## config.mk

```make
export PLATFORM = ihp-sg13g2
export DESIGN_NAME = rr_mux4way
export DESIGN_NICKNAME = d
export VERILOG_FILES = /design/src/rtl/rr_mux4way_pkg.sv /design/src/rtl/rr_mux4way_arbiter.sv /design/src/rtl/rr_mux4way.sv
export SDC_FILE = /design/constraint.sdc
export NUM_CORES = 1
export LEC_CHECK = 0
export CORE_AREA = 18 18 81 84
export CTS_BUF_LIST = sg13g2_buf_4 sg13g2_buf_8
export DETAILED_ROUTE_END_ITERATION = 10
export DIE_AREA = 0 0 99 102
export DONT_BUFFER_PORTS = 1
export PLACE_DENSITY = 0.61
export SLEW_MARGIN = 15
export SYNTH_ARGS = -nofsm -noshare
export SYNTH_HDL_FRONTEND = slang
export SYNTH_SLANG_ARGS = --single-unit
```

## constraint.sdc

```tcl
create_clock -name clk -period 2.6 [get_ports clk]
set_clock_uncertainty 0.1 [all_clocks]
set_input_delay 0.52 -clock clk [delete_from_list [all_inputs] [get_ports clk]]
set_output_delay 0.52 -clock clk [all_outputs]
set_load 0.02 [all_outputs]
```

## src/rtl/rr_mux4way_pkg.sv

```systemverilog
// Shared constants for the 4-way round-robin mux: source count, select width,
// pointer reset value and the output-register control state encoding.
package rr_mux4way_pkg;
    localparam int          N_SRC     = 4;
    localparam int          SEL_W     = 2;
    localparam logic [1:0]  PTR_RESET = 2'd3;

    typedef enum logic {
        ST_EMPTY = 1'b0,
        ST_FULL  = 1'b1
    } state_t;
endpackage

```

## src/rtl/rr_mux4way_arbiter.sv

```systemverilog
// Purpose: 4-input round-robin arbiter, search starts one past the last grant.
// Latency: purely combinational.
// Backpressure: none; the caller qualifies the grant with its own load condition.
module rr_arbiter4
    import rr_mux4way_pkg::*;
(
    input  logic [N_SRC-1:0] req,
    input  logic [SEL_W-1:0] ptr,
    output logic [N_SRC-1:0] gnt,
    output logic [SEL_W-1:0] gnt_idx,
    output logic             any
);
    logic [SEL_W-1:0] idx;

    // Offset 4 wraps to ptr itself, so the last grantee has lowest priority.
    always_comb begin
        gnt     = '0;
        gnt_idx = ptr;
        any     = 1'b0;
        idx     = '0;
        for (int k = 1; k <= N_SRC; k++) begin
            idx = ptr + SEL_W'(k);
            if (!any && req[idx]) begin
                any     = 1'b1;
                gnt_idx = idx;
            end
        end
        if (any) gnt[gnt_idx] = 1'b1;
    end
endmodule

```

## src/rtl/rr_mux4way.sv

```systemverilog
// Purpose: merges four valid/ready sources onto one registered output, round-robin; out_sel under RR_MUX4WAY_TAG_EN.
// Latency: one cycle from input handshake to out_valid; one beat per cycle sustained.
// Backpressure: register loads when empty or draining; otherwise all in_ready are held low.
module rr_mux4way
    import rr_mux4way_pkg::*;
#(
    parameter int WIDTH = 8
) (
    input  logic                   clk,
    input  logic                   reset,
    input  logic [N_SRC-1:0]       in_valid,
    input  logic [N_SRC*WIDTH-1:0] in_data,
    output logic [N_SRC-1:0]       in_ready,
    output logic                   out_valid,
    output logic [WIDTH-1:0]       out_data,
    input  logic                   out_ready
`ifdef RR_MUX4WAY_TAG_EN
    ,
    output logic [SEL_W-1:0]       out_sel
`endif
);
    state_t           state, state_nxt;
    logic [SEL_W-1:0] ptr;
    logic [N_SRC-1:0] gnt;
    logic [SEL_W-1:0] gnt_idx;
    logic             any;
    logic             load;
    logic             xfer;

    rr_arbiter4 u_arb (
        .req     (in_valid),
        .ptr     (ptr),
        .gnt     (gnt),
        .gnt_idx (gnt_idx),
        .any     (any)
    );

    assign load     = ~out_valid | out_ready;
    // Reset gates ready so no producer believes a beat was taken while the register is cleared.
    assign in_ready = (load && !reset) ? gnt : '0;
    assign xfer     = load & any;

    always_ff @(posedge clk or posedge reset) begin
        if (reset) state <= ST_EMPTY;
        else       state <= state_nxt;
    end

    always_comb begin
        state_nxt = state;
        case (state)
            ST_EMPTY: if (xfer) state_nxt = ST_FULL;
            ST_FULL:  if (out_ready && !xfer) state_nxt = ST_EMPTY;
            default:  state_nxt = ST_EMPTY;
        endcase
    end

    always_comb begin
        out_valid = (state == ST_FULL);
    end

    always_ff @(posedge clk or posedge reset) begin
        if (reset) begin
            ptr      <= PTR_RESET;
            out_data <= '0;
        end else if (xfer) begin
            ptr      <= gnt_idx;
            out_data <= in_data[gnt_idx*WIDTH +: WIDTH];
        end
    end

`ifdef RR_MUX4WAY_TAG_EN
    always_ff @(posedge clk or posedge reset) begin
        if (reset)     out_sel <= '0;
        else if (xfer) out_sel <= gnt_idx;
    end
`endif
endmodule

```

==> results.md <==
- The signed area change from the synthesized netlist to the final layout is 4.17%.
- In the final routing, the length of wire on Metal2 measures 1930 um.
- The normalized max-slew margin is 79.7%.
- After synthesis, the cell types taking the most area are sg13g2_dfrbpq_1, sg13g2_mux2_1, sg13g2_inv_1.
- The summed instance area of the synthesized netlist is 1520 um2.
- The critical path is of the in2out type.
- The required arrival time at the worst endpoint is 1.98 ns.
- The buffer count from post-CTS setup fixing is 0.
- The tightest min-delay check is of the reg2reg type.
- The final weighted congestion in routability-driven placement is 0.577.
- TritonCTS built the clock tree.
- The number of distinct library cells after synthesis is 20.
- The number of primary I/O pins is 52.
- The Metal3 wirelength from detailed routing is 1390 um.
- The remaining global-route overflow is 0.
- The completed layout was analyzed and its total power is 674 uW.
- The max-slew violation count is 0.
- Static timing analysis puts the maximum clock frequency at 512 MHz.
- In the finished design, the share of the clock period the worst path needs comes to 75.1%.
- The top cell types in the final layout, fill and taps aside, are sg13g2_inv_1, sg13g2_mux2_1, sg13g2_dfrbpq_1.
- Entering global routing, the biggest net connects 9 pins.
- The routed design could run at a clock period as short as 1.95 ns.
- The leading cell type in the layout, fill and taps excluded is sg13g2_inv_1.
- Of all nets on the critical path, the largest fanout is 6.
- The setup slack of the most critical reg-to-reg path is 0.91 ns.
- When the netlist entered floorplanning its net count stood at 147.
- The post-synthesis cell type with the largest combined area is sg13g2_dfrbpq_1.
- The residual DRC count is 0.
- The clock network latency to the later pin of the worst-skew pair is 0.17 ns.
- In this run the standard cell core region covers 4010 um2.
- The leakage power is 155 nW.
- The via total after detailed routing is 714.
- The buffers plus inverters on the worst setup path is 0.
- The critical path goes through or4_1 -> nand2_2 -> nor4_1 -> nand2_1 -> nor2_1.
- The average instance in the mapped netlist occupies 14.1 um2.
- The beginning of the critical path is in_valid[1].
- In the routed layout, each cell is associated on average with a via count of 6.21.
- The worst register-to-register path has a depth of 6.
- The number of nets with antenna violations after routing is 0.
- The number of warning messages in the yosys log is 1.
- Clock-pin slew was measured on the worst setup and hold paths at 0.04 ns.
- The half-perimeter wire length after detailed placement is 2930 um.
- The endpoint class of the critical path is an output port.
- The cell count along the critical path is 5.
- The slowest stage cell on the critical path is sg13g2_nor4_1.
- The number of global-route vias before repair is 752.
- The max-fanout violation count is 0.
- For this design the ratio of total power to cell area is 425 nW/um2.
- The wire length of the first global-routing pass is 5060 um.
- The launch instance of the worst min-delay path is out_data[6].
- The worst vdd rail ir drop is 4080 uV.
- Data on the critical path arrives at its endpoint at 1.33 ns.
- In the final timing run, aggregate negative setup slack is 0 ns.
- The die covers 10100 um2.
- The fraction of layout instances using a drive strength above 1 is 3.48%.
- The number of fill cells is 274.
- The terminus of the critical flop-to-flop path is out_data[0].
- The number of setup violations in the final report is 0.
- The max-capacitance violation count is 0.
- The final layout contains 155 nets.
- The floorplan step set the die width to 99 um.
- Tap insertion was completed with 0 tapcells.
- In this run the number of H-tree levels came out at 1.
- Counting flops and latches in the post-synthesis netlist gives 11.
- The detailed-routed wire length on Metal4 is 38 um.
- The number of hold violations in the final report is 0.
- The number of clock buffers inserted by TritonCTS is 3.
- The initialized floorplan defines 17 standard-cell rows.
- The flow ran to the end, and the final reports show no timing, DRC or antenna violations.
- The fraction of synthesized cell area taken by the top area cell type is 35.4%.
- After detailed routing, the average wire length per cell comes to 29.1 um.
- The number of inserted diodes is 0.
- The number of antenna violations at the first check in global routing came to 0.
- In this design, the stage delay of the slowest critical-path cell is 0.24 ns.
- The critical path startpoint category is an input port.
- The number of gates resized after CTS is 0.
- Summing the sequential cell areas from Yosys gives 35.4% of the chip area.
- The cell sitting at the root of the clock tree is a sg13g2_buf_4.
- Setup repair after global routing left no endpoint under its margin.
- The count of port buffers added during placement is 0.
- The number of design-rule violations left by the first detailed-router iteration is 35.
- The gate family responsible for the most delay along the worst path is simple AND/OR/NAND/NOR gates.
- In this run, post-CTS hold repair placed 0 buffers.
- The hold path depth is 2.
- In this run the critical register-to-register path is launched from ptr[1].
- The post-synthesis instance total is 108.
- The worst-margin pin slew is 0.510 ns.
- The aggregate global-route resource usage is 4.66%.
- The vertical die dimension is 102 um.
- The longest clock path from root to sink contains 2 buffers.
- The total wire length after detailed routing is 3350 um.
- In this run the worst setup path terminates at in_ready[1].
- The first detailed-routing pass ran for 4 iterations.
- Once the floorplan was initialized, standard cells occupied 38.0% of the core.
- The count of clock tree sinks is 11.
metal layers:
layer | vias up | global-route usage (%) | part of all wire (%)
Metal1 | 383 | - | -
Metal2 | 321 | 12.4 | 58
Metal3 | 10 | 6.80 | 41
Metal4 | 0 | 0 | 1.1
Metal5 | - | 0 | 0
power breakdown:
part           internal [mW]  switching, mW
Combinational          0.111         0.0939
Clock                 0.0435         0.0359
Sequential             0.317         0.0724
worst min path at each step:
stage / to / slack, ns
after detailed placement: out_data[6] / 0.26
after CTS: out_data[6] / 0.27
after floorplan: out_data[0] / 0.23
after global placement: out_data[6] / 0.25
final: out_data[6] / 0.26
after global routing: out_data[0] / 0.28
sequential cells by signal, summed over array words and instances, names as in the netlist:
register and flops:
out_data 8, out_valid 1, ptr 2
synth_stat cells:
cell type,count
sg13g2_nand2b_1,3
sg13g2_nor2b_1,2
sg13g2_dfrbpq_1,11
sg13g2_nand2_2,1
sg13g2_a21oi_1,10
sg13g2_nand3_1,1
sg13g2_or2_1,2
sg13g2_nand2_1,2
sg13g2_nor4_1,2
sg13g2_o21ai_1,1
sg13g2_mux2_1,18
sg13g2_or4_1,1
sg13g2_buf_2,4
sg13g2_nor2_1,3
sg13g2_nor3_1,1
sg13g2_a221oi_1,9
sg13g2_buf_1,1
sg13g2_a21o_1,1
sg13g2_inv_1,33
sg13g2_and3_1,2
logic make-up after synthesis:
kind of cell           share of synthesized area, %
buffers and inverters                          14.7
AOI/OAI and AO/OA                              16.0
and+or+nand+nor                                12.5
muxes                                          21.5
DFF                                            35.4
per-stage QoR:
step                instance area [um2]  setup WS, ns  hold WS, ns  std cells  util [%]
finish                             1590         0.647        0.261        115      39.5
global route                       1590         0.558        0.285        115      39.5
CTS                                1590         0.646        0.269        115      39.5
detailed placement                 1540         0.650        0.256        111      38.3
global placement                   1540         0.682        0.255        111      38.3
floorplan                          1520         0.668        0.227        108         -
cell type report:
| class | count | area [um2] | area share [%] |
|---|---|---|---|
| multi-input cells | 59 | 760 | 47.9 |
| flip-flops and latches | 11 | 539 | 34.0 |
| inverters | 33 | 180 | 11.3 |
| repair buffers | 8 | 58.1 | 3.66 |
| clock buffers | 3 | 43.5 | 2.75 |
| clock inverters | 1 | 5.44 | 0.343 |
tightest hold or removal path, stage by stage (launching register included):
cell and delay, ns:
sg13g2_dfrbpq_1 0.23, sg13g2_a21oi_1 0.06, sg13g2_a221oi_1 0.04
(Power assumes the default switching activity.)
